The PDK used here is ASAP7 with modified .lib files: the timing, capacitance and power values were changed, while the .lef, .gds and wire RC files are unchanged. All results below are for the modified .lib, and differ from what the original PDK gives.

File: config.mk
export PLATFORM = asap7
export DESIGN_NAME = ps2_packet_rx
export DESIGN_NICKNAME = d
export VERILOG_FILES = /design/src/rtl/ps2_packet_rx.sv
export SDC_FILE = /design/constraint.sdc
export NUM_CORES = 1
export LEC_CHECK = 0
export BUFFER_PORTS_ARGS = -buffer_cell BUFx2_ASAP7_75t_R
export CELL_PAD_IN_SITES_DETAIL_PLACEMENT = 0
export CELL_PAD_IN_SITES_GLOBAL_PLACEMENT = 1
export CORE_ASPECT_RATIO = 1.1
export CORE_MARGIN = 3
export CORE_UTILIZATION = 53
export CORNER = TC
export DETAILED_ROUTE_END_ITERATION = 7
export GPL_ROUTABILITY_DRIVEN = 0
export PLACE_DENSITY_LB_ADDON = 0.2
export SLEW_MARGIN = 30
export SYNTH_ARGS = -nofsm -noshare
export SYNTH_HDL_FRONTEND = slang
export SYNTH_SLANG_ARGS = --single-unit
export TC_NLDM_LIB_FILES = /design/modified/asap7sc7p5t_AO_RVT_TT_nldm_211120.lib /design/modified/asap7sc7p5t_INVBUF_RVT_TT_nldm_220122.lib /design/modified/asap7sc7p5t_OA_RVT_TT_nldm_211120.lib /design/modified/asap7sc7p5t_SIMPLE_RVT_TT_nldm_211120.lib /design/modified/asap7sc7p5t_SEQ_RVT_TT_nldm_220123.lib
File: constraint.sdc
# times in ps, capacitances in fF
create_clock -name i_clk -period 616 [get_ports i_clk]
set_clock_uncertainty 5 [all_clocks]
set_input_delay 184.8 -clock i_clk [delete_from_list [all_inputs] [get_ports i_clk]]
set_output_delay 184.8 -clock i_clk [all_outputs]
set_load 2 [all_outputs]
File: src/rtl/ps2_packet_rx.sv
// ps2_packet_rx: receives 4-frame PS2 packets (11-bit frames) from a
// raw, asynchronous PS2 clock/data pair and presents them as one packet.
//
// Ports:
//   i_clk          system clock (only clock of the block)
//   i_rst          asynchronous active-high reset
//   i_ps2_clk      raw PS2 clock line (asynchronous)
//   i_ps2_data     raw PS2 data line (asynchronous)
//   o_word1..4     frames of the last complete packet, arrival order,
//                  laid out [10]=start [9:2]=D0..D7 [1]=parity [0]=stop
//   o_ready        one-cycle pulse when o_word1..4 update
//   o_timeout      one-cycle pulse when a partial packet is dropped
//   o_busy         high while a packet is partially received
module ps2_packet_rx #(
    parameter int FILTER_LEN     = 8,
    parameter int TIMEOUT_CYCLES = 20000
) (
    input  logic        i_clk,
    input  logic        i_rst,
    input  logic        i_ps2_clk,
    input  logic        i_ps2_data,
    output logic [10:0] o_word1,
    output logic [10:0] o_word2,
    output logic [10:0] o_word3,
    output logic [10:0] o_word4,
    output logic        o_ready,
    output logic        o_timeout,
    output logic        o_busy
);

    localparam int FW = $clog2(FILTER_LEN + 1);
    localparam int TW = $clog2(TIMEOUT_CYCLES + 1);

    localparam logic [FW-1:0] FLT_LAST = FW'(FILTER_LEN - 1);
    localparam logic [TW-1:0] TMO_LAST = TW'(TIMEOUT_CYCLES - 1);

    typedef enum logic {
        S_IDLE = 1'b0,
        S_RECV = 1'b1
    } state_t;

    // Two-flop synchronisers; idle PS2 lines are high.
    logic [1:0] clk_sync_q;
    logic [1:0] dat_sync_q;

    always_ff @(posedge i_clk or posedge i_rst) begin
        if (i_rst) begin
            clk_sync_q <= 2'b11;
            dat_sync_q <= 2'b11;
        end else begin
            clk_sync_q <= {clk_sync_q[0], i_ps2_clk};
            dat_sync_q <= {dat_sync_q[0], i_ps2_data};
        end
    end

    logic clk_s;
    logic dat_s;

    assign clk_s = clk_sync_q[1];
    assign dat_s = dat_sync_q[1];

    // Glitch filter: the filtered level follows the synchronised clock
    // only after FILTER_LEN consecutive disagreeing samples.
    logic          fclk_q;
    logic          fclk_d;
    logic [FW-1:0] fcnt_q;
    logic [FW-1:0] fcnt_d;
    logic          fall;

    always_comb begin
        fclk_d = fclk_q;
        fcnt_d = '0;
        if (clk_s != fclk_q) begin
            if (fcnt_q == FLT_LAST) begin
                fclk_d = ~fclk_q;
            end else begin
                fcnt_d = fcnt_q + 1'b1;
            end
        end
    end

    // Falling edge is seen in the same cycle the filter flips to 0.
    assign fall = fclk_q & ~fclk_d;

    always_ff @(posedge i_clk or posedge i_rst) begin
        if (i_rst) begin
            fclk_q <= 1'b1;
            fcnt_q <= '0;
        end else begin
            fclk_q <= fclk_d;
            fcnt_q <= fcnt_d;
        end
    end

    // Frame / packet assembly
    state_t        state_q;
    state_t        state_d;
    logic [3:0]    bit_q;
    logic [3:0]    bit_d;
    logic [1:0]    frame_q;
    logic [1:0]    frame_d;
    logic [10:0]   shift_q;
    logic [10:0]   shift_d;
    logic [10:0]   slot0_q;
    logic [10:0]   slot0_d;
    logic [10:0]   slot1_q;
    logic [10:0]   slot1_d;
    logic [10:0]   slot2_q;
    logic [10:0]   slot2_d;
    logic [TW-1:0] timer_q;
    logic [TW-1:0] timer_d;
    logic [10:0]   word1_q;
    logic [10:0]   word1_d;
    logic [10:0]   word2_q;
    logic [10:0]   word2_d;
    logic [10:0]   word3_q;
    logic [10:0]   word3_d;
    logic [10:0]   word4_q;
    logic [10:0]   word4_d;
    logic          ready_q;
    logic          ready_d;
    logic          timeout_q;
    logic          timeout_d;
    logic [10:0]   frame_new;

    // Value of the shift register once the current sample is in.
    assign frame_new = {shift_q[9:0], dat_s};

    always_comb begin
        state_d   = state_q;
        bit_d     = bit_q;
        frame_d   = frame_q;
        shift_d   = shift_q;
        slot0_d   = slot0_q;
        slot1_d   = slot1_q;
        slot2_d   = slot2_q;
        timer_d   = timer_q;
        word1_d   = word1_q;
        word2_d   = word2_q;
        word3_d   = word3_q;
        word4_d   = word4_q;
        ready_d   = 1'b0;
        timeout_d = 1'b0;

        // An edge wins over a timeout reached in the same cycle.
        if (fall) begin
            timer_d = '0;
            shift_d = frame_new;
            state_d = S_RECV;
            if (bit_q == 4'd10) begin
                bit_d = '0;
                unique case (frame_q)
                    2'd0: begin
                        slot0_d = frame_new;
                        frame_d = 2'd1;
                    end
                    2'd1: begin
                        slot1_d = frame_new;
                        frame_d = 2'd2;
                    end
                    2'd2: begin
                        slot2_d = frame_new;
                        frame_d = 2'd3;
                    end
                    default: begin
                        word1_d = slot0_q;
                        word2_d = slot1_q;
                        word3_d = slot2_q;
                        word4_d = frame_new;
                        ready_d = 1'b1;
                        frame_d = 2'd0;
                        state_d = S_IDLE;
                    end
                endcase
            end else begin
                bit_d = bit_q + 1'b1;
            end
        end else begin
            unique case (state_q)
                S_RECV: begin
                    if (timer_q == TMO_LAST) begin
                        bit_d     = '0;
                        frame_d   = '0;
                        shift_d   = '0;
                        timer_d   = '0;
                        timeout_d = 1'b1;
                        state_d   = S_IDLE;
                    end else begin
                        timer_d = timer_q + 1'b1;
                    end
                end
                default: begin
                    timer_d = '0;
                end
            endcase
        end
    end

    always_ff @(posedge i_clk or posedge i_rst) begin
        if (i_rst) begin
            state_q   <= S_IDLE;
            bit_q     <= '0;
            frame_q   <= '0;
            shift_q   <= '0;
            slot0_q   <= '0;
            slot1_q   <= '0;
            slot2_q   <= '0;
            timer_q   <= '0;
            word1_q   <= '0;
            word2_q   <= '0;
            word3_q   <= '0;
            word4_q   <= '0;
            ready_q   <= 1'b0;
            timeout_q <= 1'b0;
        end else begin
            state_q   <= state_d;
            bit_q     <= bit_d;
            frame_q   <= frame_d;
            shift_q   <= shift_d;
            slot0_q   <= slot0_d;
            slot1_q   <= slot1_d;
            slot2_q   <= slot2_d;
            timer_q   <= timer_d;
            word1_q   <= word1_d;
            word2_q   <= word2_d;
            word3_q   <= word3_d;
            word4_q   <= word4_d;
            ready_q   <= ready_d;
            timeout_q <= timeout_d;
        end
    end

    assign o_word1   = word1_q;
    assign o_word2   = word2_q;
    assign o_word3   = word3_q;
    assign o_word4   = word4_q;
    assign o_ready   = ready_q;
    assign o_timeout = timeout_q;
    assign o_busy    = (state_q == S_RECV);

endmodule

File: asap7_excerpts/config.mk
# Some lines of asap7/config.mk
# A value set with ?= is a default, which the design's own settings replace.
export DONT_USE_CELLS          = *x1p*_ASAP7* *xp*_ASAP7*
export DONT_USE_CELLS          += SDF* ICG*
export IO_PLACER_H             ?= M4
export IO_PLACER_V             ?= M5
export MIN_ROUTING_LAYER       ?= M2
export MIN_CLK_ROUTING_LAYER   ?= M4
export MAX_ROUTING_LAYER       ?= M7
File: asap7_excerpts/tech.lef
# Some lines of asap7/lef/asap7_tech_1x_201209.lef
LAYER M2
  TYPE ROUTING ;
  DIRECTION HORIZONTAL ;
  WIDTH 0.018 ;
  PITCH 0.045 0.036 ;
END M2
LAYER M3
  TYPE ROUTING ;
  DIRECTION VERTICAL ;
  PITCH 0.036 ;
  WIDTH 0.018 ;
END M3
LAYER M4
  TYPE ROUTING ;
  DIRECTION HORIZONTAL ;
  PITCH 0.048 ;
  WIDTH 0.024 ;
END M4
LAYER M5
  TYPE ROUTING ;
  DIRECTION VERTICAL ;
  PITCH 0.048 ;
  WIDTH 0.024 ;
END M5
LAYER M6
  TYPE ROUTING ;
  DIRECTION HORIZONTAL ;
  PITCH 0.064 ;
  WIDTH 0.032 ;
END M6
LAYER M7
  TYPE ROUTING ;
  DIRECTION VERTICAL ;
  PITCH 0.064 ;
  WIDTH 0.032 ;
  TYPE ROUTING ;
  DIRECTION VERTICAL ;
END M7
# Some lines of asap7/lef/asap7sc7p5t_28_R_1x_220121a.lef
SITE asap7sc7p5t
  CLASS CORE ;
  SIZE 0.054 BY 0.270 ;
END asap7sc7p5t
File: asap7_excerpts/setRC.tcl
# Some lines of asap7/setRC.tcl
# Resistance in kohm and capacitance in fF, per um of wire. Final timing uses extracted values instead.
set_layer_rc -layer M2 -resistance 4.62311E-02 -capacitance 1.84542E-01
set_layer_rc -layer M3 -resistance 3.63251E-02 -capacitance 1.53955E-01
set_layer_rc -layer M4 -resistance 2.03083E-02 -capacitance 1.89434E-01
set_layer_rc -layer M5 -resistance 1.93005E-02 -capacitance 1.71593E-01
set_layer_rc -layer M6 -resistance 1.18619E-02 -capacitance 1.76146E-01
set_layer_rc -layer M7 -resistance 1.25311E-02 -capacitance 1.47030E-01
set_wire_rc -signal -resistance 3.23151E-02 -capacitance 1.73323E-01
set_wire_rc -clock -resistance 5.13971E-02 -capacitance 1.44549E-01
File: asap7_excerpts/modified/cells.lib
/* modified .lib (not the original values) */
/* An excerpt, not the whole library; the values are the modified ones that the flow read. It holds,
   for a selection of cell families, the type with the most instances after synthesis. Some cells of
   the worst setup path after layout are included. Delay tables are given for some arcs of that
   path, cut to the rows and columns near its slews and loads. Further tables are examples, with
   their first few index points only. All files have the units and conditions of the first. Other
   cells, attributes and tables are omitted. */
/* /design/modified/asap7sc7p5t_AO_RVT_TT_nldm_211120.lib (modified) */
library (asap7sc7p5t_AO_RVT_TT_nldm_211120) {
  delay_model : table_lookup;
  capacitive_load_unit (1,ff);
  leakage_power_unit : "1pW";
  time_unit : "1ps";
  voltage_unit : "1V";
  input_threshold_pct_fall : 50;
  input_threshold_pct_rise : 50;
  nom_voltage : 0.7;
  output_threshold_pct_fall : 50;
  output_threshold_pct_rise : 50;
  slew_lower_threshold_pct_fall : 10;
  slew_lower_threshold_pct_rise : 10;
  slew_upper_threshold_pct_fall : 90;
  slew_upper_threshold_pct_rise : 90;
  lu_table_template (delay_template_7x7_x1) {
    variable_1 : input_net_transition;
    variable_2 : total_output_net_capacitance;
  }
  cell (AO22x1_ASAP7_75t_R) {
    area : 0.13122;
    leakage_power () {
      value : 57.031;
    }
    pin (Y) {
      direction : output;
      function : "(A1 * A2) + (B1 * B2)";
      timing () {
        related_pin : "A1";
        timing_sense : positive_unate;
        timing_type : combinational;
        cell_rise (delay_template_7x7_x1) {
          index_1 ("5, 10, 20");
          index_2 ("0.72, 1.44");
          values ( \
            "19.5643, 22.9052", \
            "20.6664, 24.0049", \
            "22.8153, 26.1461" \
          );
        }
      }
    }
    pin (A1) {
      direction : input;
      capacitance : 0.511402;
    }
    pin (A2) {
      direction : input;
      capacitance : 0.559749;
    }
    pin (B1) {
      direction : input;
      capacitance : 0.543797;
    }
    pin (B2) {
      direction : input;
      capacitance : 0.580116;
    }
  }
}
/* /design/modified/asap7sc7p5t_INVBUF_RVT_TT_nldm_220122.lib (modified) */
library (asap7sc7p5t_INVBUF_RVT_TT_nldm_211120) {
  lu_table_template (delay_template_7x7_x1) {
    variable_1 : input_net_transition;
    variable_2 : total_output_net_capacitance;
  }
  cell (BUFx2_ASAP7_75t_R) {
    area : 0.0729;
    leakage_power () {
      value : 75.0343;
    }
    pin (Y) {
      direction : output;
      function : "A";
    }
    pin (A) {
      direction : input;
      capacitance : 0.747991;
    }
  }
  cell (BUFx3_ASAP7_75t_R) {
    area : 0.08748;
    pin (Y) {
      direction : output;
      function : "A";
      timing () {
        related_pin : "A";
        timing_sense : positive_unate;
        timing_type : combinational;
        cell_rise (delay_template_7x7_x1) {
          index_1 ("10, 20");
          index_2 ("11.52, 23.04");
          values ( \
            "31.2905, 46.4984", \
            "34.4136, 49.627" \
          );
        }
      }
    }
    pin (A) {
      direction : input;
      capacitance : 0.881426;
    }
  }
  cell (INVx1_ASAP7_75t_R) {
    area : 0.04374;
    leakage_power () {
      value : 30.1837;
    }
    pin (Y) {
      direction : output;
      function : "!A";
      timing () {
        related_pin : "A";
        timing_sense : negative_unate;
        timing_type : combinational;
        cell_rise (delay_template_7x7_x1) {
          index_1 ("5, 10, 20");
          index_2 ("0.72, 1.44, 2.88");
          values ( \
            "4.42058, 6.2984, 9.96832", \
            "5.56759, 7.43418, 11.0803", \
            "7.41965, 9.7719, 13.5453" \
          );
        }
      }
    }
    pin (A) {
      direction : input;
      capacitance : 0.669522;
    }
  }
}
/* /design/modified/asap7sc7p5t_OA_RVT_TT_nldm_211120.lib (modified) */
library (asap7sc7p5t_OA_RVT_TT_nldm_211120) {
  lu_table_template (delay_template_7x7_x1) {
    variable_1 : input_net_transition;
    variable_2 : total_output_net_capacitance;
  }
  power_lut_template (power_template_7x7_x1) {
    variable_1 : input_transition_time;
    variable_2 : total_output_net_capacitance;
  }
  cell (OA21x2_ASAP7_75t_R) {
    area : 0.10206;
    leakage_power () {
      value : 122.697;
    }
    pin (Y) {
      direction : output;
      function : "(A1 * B) + (A2 * B)";
      timing () {
        related_pin : "A2";
        timing_sense : positive_unate;
        timing_type : combinational;
        cell_rise (delay_template_7x7_x1) {
          index_1 ("40, 80, 160");
          index_2 ("1.44, 2.88");
          values ( \
            "29.5442, 33.1896", \
            "36.3962, 40.0694", \
            "45.5884, 49.4659" \
          );
        }
      }
      internal_power () {
        related_pin : "B";
        when : "(!A1 * A2)";
        rise_power (power_template_7x7_x1) {
          index_1 ("5, 10");
          index_2 ("1.44, 2.88, 5.76");
          values ( \
            "0.212824, 0.223108, 0.233543", \
            "0.208287, 0.218261, 0.228962" \
          );
        }
      }
    }
    pin (A1) {
      direction : input;
      capacitance : 0.743277;
    }
    pin (A2) {
      direction : input;
      capacitance : 0.783754;
    }
    pin (B) {
      direction : input;
      capacitance : 0.767356;
    }
  }
}
/* /design/modified/asap7sc7p5t_SIMPLE_RVT_TT_nldm_211120.lib (modified) */
library (asap7sc7p5t_SIMPLE_RVT_TT_nldm_211120) {
  lu_table_template (delay_template_7x7_x1) {
    variable_1 : input_net_transition;
    variable_2 : total_output_net_capacitance;
  }
  power_lut_template (power_template_7x7_x1) {
    variable_1 : input_transition_time;
    variable_2 : total_output_net_capacitance;
  }
  cell (AND3x1_ASAP7_75t_R) {
    area : 0.08748;
    leakage_power () {
      value : 48.3648;
    }
    pin (Y) {
      direction : output;
      function : "(A * B * C)";
    }
    pin (A) {
      direction : input;
      capacitance : 0.86694;
    }
    pin (B) {
      direction : input;
      capacitance : 0.812932;
    }
    pin (C) {
      direction : input;
      capacitance : 0.811866;
    }
  }
  cell (AND4x1_ASAP7_75t_R) {
    area : 0.10206;
    pin (Y) {
      direction : output;
      function : "(A * B * C * D)";
      timing () {
        related_pin : "D";
        timing_sense : positive_unate;
        timing_type : combinational;
        cell_rise (delay_template_7x7_x1) {
          index_1 ("20, 40, 80, 160");
          index_2 ("0.72, 1.44, 2.88, 5.76, 11.52, 23.04, 46.08");
          values ( \
            "30.7732, 34.7603, 41.4575, 53.2443, 75.4605, 119.179, 206.375", \
            "33.27, 37.3097, 44.0304, 55.8438, 78.0697, 121.791, 208.993", \
            "37.0229, 41.1397, 48.0155, 60.02, 82.4028, 126.167, 213.337", \
            "42.5479, 46.8412, 53.9105, 66.0538, 88.5704, 132.643, 219.854" \
          );
        }
      }
    }
    pin (A) {
      direction : input;
      capacitance : 0.874091;
    }
    pin (B) {
      direction : input;
      capacitance : 0.812206;
    }
    pin (C) {
      direction : input;
      capacitance : 0.807477;
    }
    pin (D) {
      direction : input;
      capacitance : 0.834635;
    }
  }
  cell (NAND2x1_ASAP7_75t_R) {
    area : 0.08748;
    leakage_power () {
      value : 68.4266;
    }
    pin (Y) {
      direction : output;
      function : "(!A) + (!B)";
      timing () {
        related_pin : "A";
        timing_sense : negative_unate;
        timing_type : combinational;
        cell_rise (delay_template_7x7_x1) {
          index_1 ("5, 10");
          index_2 ("0.72, 1.44");
          values ( \
            "7.78283, 10.006", \
            "9.06937, 11.3655" \
          );
        }
      }
    }
    pin (A) {
      direction : input;
      capacitance : 1.0793;
    }
    pin (B) {
      direction : input;
      capacitance : 1.07946;
    }
  }
  cell (NOR3x1_ASAP7_75t_R) {
    area : 0.16038;
    leakage_power () {
      value : 42.1587;
    }
    pin (Y) {
      direction : output;
      function : "(!A * !B * !C)";
      timing () {
        related_pin : "A";
        timing_sense : negative_unate;
        timing_type : combinational;
        cell_rise (delay_template_7x7_x1) {
          index_1 ("40, 80");
          index_2 ("0.72, 1.44, 2.88, 5.76");
          values ( \
            "13.2242, 16.8216, 22.8717, 32.6201", \
            "16.3179, 21.2373, 29.1287, 41.8012" \
          );
        }
      }
    }
    pin (A) {
      direction : input;
      capacitance : 1.75007;
    }
    pin (B) {
      direction : input;
      capacitance : 1.70002;
    }
    pin (C) {
      direction : input;
      capacitance : 1.64282;
    }
  }
  cell (OR4x1_ASAP7_75t_R) {
    area : 0.10206;
    leakage_power () {
      value : 42.6369;
    }
    pin (Y) {
      direction : output;
      function : "(A) + (B) + (C) + (D)";
      timing () {
        related_pin : "A";
        timing_sense : positive_unate;
        timing_type : combinational;
        cell_rise (delay_template_7x7_x1) {
          index_1 ("5, 10, 20");
          index_2 ("0.72, 1.44, 2.88");
          values ( \
            "10.9322, 13.4154, 18.132", \
            "12.305, 14.7765, 19.4975", \
            "14.6661, 17.139, 21.8662" \
          );
        }
      }
      internal_power () {
        related_pin : "D";
        rise_power (power_template_7x7_x1) {
          index_1 ("5, 10, 20");
          index_2 ("0.72, 1.44, 2.88");
          values ( \
            "0.0942713, 0.0981499, 0.101528", \
            "0.091258, 0.0949514, 0.0984969", \
            "0.0873668, 0.0900516, 0.0932784" \
          );
        }
      }
    }
    pin (A) {
      direction : input;
      capacitance : 0.769066;
    }
    pin (B) {
      direction : input;
      capacitance : 0.711893;
    }
    pin (C) {
      direction : input;
      capacitance : 0.706632;
    }
    pin (D) {
      direction : input;
      capacitance : 0.731729;
    }
  }
  cell (TIEHIx1_ASAP7_75t_R) {
    area : 0.04374;
    leakage_power () {
      value : 0.68393;
    }
    pin (H) {
      direction : output;
      function : "1";
    }
  }
  cell (XOR2x2_ASAP7_75t_R) {
    area : 0.16038;
    leakage_power () {
      value : 155.542;
    }
    pin (Y) {
      direction : output;
      function : "(A * !B) + (!A * B)";
      timing () {
        related_pin : "A";
        timing_sense : positive_unate;
        timing_type : combinational;
        when : "!B";
        cell_rise (delay_template_7x7_x1) {
          index_1 ("5, 10, 20");
          index_2 ("1.44, 2.88, 5.76");
          values ( \
            "14.5583, 17.0273, 21.2588", \
            "15.3207, 17.788, 22.0195", \
            "16.7343, 19.1901, 23.4068" \
          );
        }
      }
    }
    pin (A) {
      direction : input;
      capacitance : 1.02213;
    }
    pin (B) {
      direction : input;
      capacitance : 1.07895;
    }
  }
}
/* /design/modified/asap7sc7p5t_SEQ_RVT_TT_nldm_220123.lib (modified) */
library (asap7sc7p5t_SEQ_RVT_TT_nldm_220123) {
  lu_table_template (delay_template_7x7) {
    variable_1 : input_net_transition;
    variable_2 : total_output_net_capacitance;
  }
  power_lut_template (passive_power_template_7x1) {
    variable_1 : input_transition_time;
  }
  cell (DFFASRHQNx1_ASAP7_75t_R) {
    area : 0.37908;
    leakage_power () {
      value : 236.615;
    }
    pin (QN) {
      direction : output;
      function : "IQN";
      timing () {
        related_pin : "CLK";
        timing_sense : non_unate;
        timing_type : rising_edge;
        cell_fall (delay_template_7x7) {
          index_1 ("10, 20");
          index_2 ("5.76, 11.52");
          values ( \
            "79.9033, 100.874", \
            "83.1656, 104.138" \
          );
        }
      }
    }
    pin (CLK) {
      direction : input;
      capacitance : 0.453641;
      internal_power () {
        when : "(!D * !RESETN * !SETN * !QN)";
        rise_power (passive_power_template_7x1) {
          index_1 ("5, 10, 20");
          values ( \
            "0.352458, 0.348623, 0.342181" \
          );
        }
      }
    }
    pin (D) {
      direction : input;
      capacitance : 0.550445;
    }
    pin (RESETN) {
      direction : input;
      capacitance : 0.724994;
    }
    pin (SETN) {
      direction : input;
      capacitance : 1.05786;
    }
    ff (IQN,IQNN) {
      clear : "!SETN";
      clocked_on : "CLK";
      next_state : "!D";
      preset : "!RESETN";
    }
  }
}
Results with the modified .lib:
==> Cells and area after synthesis, for the excerpt's cell types <==
{ "synth_cell_usage": {"columns": ["cell_type", "count", "total_area_um2"], "rows": [
  ["DFFASRHQNx1", 120, 45.490],
  ["INVx1", 106, 4.636],
  ["OR4x1", 83, 8.471],
  ["OA21x2", 78, 7.961],
  ["BUFx2", 32, 2.333],
  ["AND3x1", 15, 1.312],
  ["AO22x1", 10, 1.312],
  ["AND4x1", 10, 1.021],
  ["NAND2x1", 10, 0.875],
  ["XOR2x2", 5, 0.802],
  ["BUFx3", 2, 0.175],
  ["NOR3x1", 1, 0.160],
  ["TIEHIx1", 1, 0.044],
  ["types not in the excerpt (18)", 51, 5.657],
  ["total", 524, 80.248]
]} }

==> Cell delays on the worst setup path of the routed design <==
Loads are pin plus wire capacitance. Wire resistance can move a delay away from a plain table lookup.
{ "layout_launch": {"path_kind": "flip-flop to flip-flop", "launch_clk_at_ps": 92.8} }
{ "layout_arcs": {"columns": ["cell_type", "pins", "edges", "input_wire_delay_ps", "input_transition_ps", "fanout", "load_cap_fF", "cell_delay_ps", "t_out_ps"], "rows": [
  ["DFFASRHQNx1", "CLK -> QN", "rise -> fall", 0.0, 13.5, 5, 6.01, 81.8, 174.6],
  ["NOR3x1", "A -> Y", "fall -> rise", 0.3, 57.6, 2, 1.77, 20.3, 195.2],
  ["AND4x1", "D -> Y", "rise -> rise", 0.1, 27.2, 1, 0.92, 32.7, 228.1],
  ["BUFx3", "A -> Y", "rise -> rise", 0.1, 15.9, 26, 22.98, 45.5, 273.6],
  ["AND4x1", "D -> Y", "rise -> rise", 5.4, 77.8, 14, 13.91, 90.0, 368.9],
  ["BUFx6f", "A -> Y", "rise -> rise", 1.1, 129.0, 32, 31.66, 47.1, 417.1],
  ["OA21x2", "A2 -> Y", "rise -> rise", 24.8, 93.9, 1, 0.62, 35.9, 477.8]
]} }
{ "layout_capture": {"arrival_ps": 477.8, "required_ps": 683.8, "setup_slack_ps": 206.0} }

Results with the modified .lib:
==> run metrics <==
Post-CTS Repair Setup Buffers=0; first-pass GRT wire length=2.53 mm; Tmin final=410 ps; Port Buffer Count=50; Netlist cell types=31; Chip Width=17.7 µm; worst hold stages=1; post-route ant nets=0; Via-to-Cell Ratio=6.82; GRT overflow=0; worst-case clock buffer depth=2; Final Hold Vio Count=0; Initial Util=55.4%; Final setup viols=0; synth top area cells=DFFASRHQNx1, OR4x1, OA21x2; pwr dens=4730 nW/µm²; Yosys reg bits=120; Initial DRT Pass Iterations=4; Crit path required time=684 ps; Max rail drop VDD=1.78 mV; crit path from=fcnt_q[0]; setup TNS=0 ps; insertion delay to the later sink of the worst-skew pair=95 ps; layout cell share with drive strength beyond 1=26.4%; Sink Count=120; Max Cap Viol=0; vias in the first global route=4894; Vias=5344; M4 wire length=134 µm; CTS tree=built; NumNets Final=686; Highest Signal Layer=M5; Int Pwr=332 µW; ys async rst share=100%; wire length on M2=552 µm; DR WL/cell=2.00 µm; Gates resized, CTS repair=0; endpoint type of the worst setup path=register; n_diodes=0; Synth-to-Final Area Change=17.7%; Switch Pwr=114 µW; final slew viol count=0; # DRC=0; RSZ-0062 raised after global routing=false; Die H=18.9 µm; outcome=complete, no violations; part of the cycle the worst path needs=66.6%; Main synth FF type=DFFASRHQNx1; Gate Count Post-Synth=524; clock share of power=53.6%; M3 Wirelength=839 µm; type of the worst setup path=reg -> reg; CTS Hold Bufs=0; Ports=51; largest net degree at the start of global routing=81; htree depth=4; maximum clock rate=2440 MHz; worst r2r path cells=6; worst hold path class=reg -> reg; most common cell in the netlist=DFFASRHQNx1; DR iter-0 viols=98; Yosys top cell by area=DFFASRHQNx1; Reg2Reg Launch Point=fcnt_q[0]; CP startpoint kind=register; sequential area share after synthesis=56.7%; Synth Cell Area=80.2 µm²; post-synth top area share=56.7%; GRT Total Usage=5.77%; crit path DAT=478 ps; Commonest cells post-synth=DFFASRHQNx1, INVx1, OR4x1; Num CTS Buffers=17; Core Footprint=145 µm²; drt total wl=1.57 mm; overall power=446 µW; DPL Wire Length=1.06 mm; switching share of power=25.5%; Clk pin slew, worst setup/hold paths=14 ps; combinational share of power=5.6%; CTS root buf=BUFx4; sequential power share=40.8%; relative slew slack=42.7%; synthesis warning total=1; syn avg cell area=0.153 µm²; Worst Min Path Start=clk_sync_q[0]; CP Max Fanout=32; # rows=46; Least-Margin Pin Slew=183 ps; Die ar.=335 µm²; Leakage Power=0.0454 µW
flip-flops by register name (all words and copies together), names as in the netlist:
name	cells
slot1_q	11
shift_q	10
o_timeout	1
o_word2	11
dat_sync_q	2
bit_q	4
o_word1	11
slot2_q	11
fclk_q	1
o_word4	11
slot0_q	11
timer_q	15
frame_q	2
o_ready	1
fcnt_q	4
clk_sync_q	2
o_word3	11
o_busy	1
power by group through the flow:
stage | Sequential (µW) | Combinational [µW] | Clock, µW
final | 182 | 25.0 | 239
after detailed placement | 186 | 24.6 | 0
after global placement | 186 | 23.0 | 0
after CTS | 182 | 24.7 | 241
after floorplan | 185 | 21.0 | 0
after global routing | 182 | 26.7 | 250
final timing paths:
kind / slack [ps] / end
max: 206 / o_word4[0]
min: 33 / clk_sync_q[1]
max reg2reg: 206 / o_word4[0]
min reg2reg: 33 / clk_sync_q[1]
max in group asynchronous: 347 / slot2_q[0]
min in group asynchronous: 100 / o_ready
metal layers:
| layer | global-route usage (%) | vias to the layer above |
|---|---|---|
| M1 | - | 1978 |
| M4 | 1.88 | 58 |
| M7 | 0 | - |
| M2 | 12.0 | 2977 |
| M3 | 12.2 | 331 |
| M5 | 1.90 | 0 |
| M6 | 0 | 0 |
logic make-up (layout without fill, tap and decap cells):
kind of cell	Yosys count	count (layout)	synth area share, %
compound gates	108	108	14.5
flops	120	120	56.7
xor+xnor	5	5	0.999
buf+inv	146	195	10.1
simple gates	144	144	17.6
other cells	1	120	0.0545
stage by stage:
stage	hold slack [ps]	instance area, µm²	cells	worst slack (ps)	util [%]
2_1_floorplan	37.3	85.5	643	138	-
3_3_place_gp	37.9	88.9	751	231	61.4
3_5_place_dp	38.0	89.5	753	225	61.8
4_1_cts	33.5	94.0	782	219	64.9
5_1_grt	34.6	94.4	784	196	65.2
6_report	32.6	94.4	784	206	65.2
cell usage in the layout (no fill, tap or decap), drive strengths merged, types with 2 or more instances in the layout:
| master | synthesis | routed |
|---|---|---|
| OR5 | 2 | 2 |
| AO21 | 7 | 7 |
| OAI21 | 5 | 5 |
| AND4 | 11 | 11 |
| OR4 | 83 | 83 |
| BUF | 40 | 84 |
| AND2 | 7 | 7 |
| AOI21 | 2 | 2 |
| TIEHI | 1 | 120 |
| NAND2 | 10 | 10 |
| OR3 | 10 | 10 |
| INV | 106 | 111 |
| AND3 | 15 | 15 |
| OR2 | 3 | 3 |
| OA21 | 78 | 78 |
| DFFASRHQN | 120 | 120 |
| XOR2 | 5 | 5 |
| AO22 | 10 | 10 |
critical path, stage by stage (launching register included):
cell,delay [ps]
DFFASRHQNx1,82
NOR3x1,20
AND4x1,33
BUFx3,45
AND4x1,90
BUFx6f,47
OA21x2,36
cell type report:
| class | instances | area [µm²] |
|---|---|---|
| inverter | 106 | 4.65 |
| sequential | 120 | 45.5 |
| clock inverter | 5 | 0.248 |
| clock buffer | 24 | 4.18 |
| fill | 761 | 50.4 |
| tie | 120 | 5.25 |
| timing repair buffer | 60 | 5.34 |
| multi-input combinational | 257 | 26.6 |
| tap | 92 | 2.68 |
Note: power is estimated with default switching activity, not from simulation.
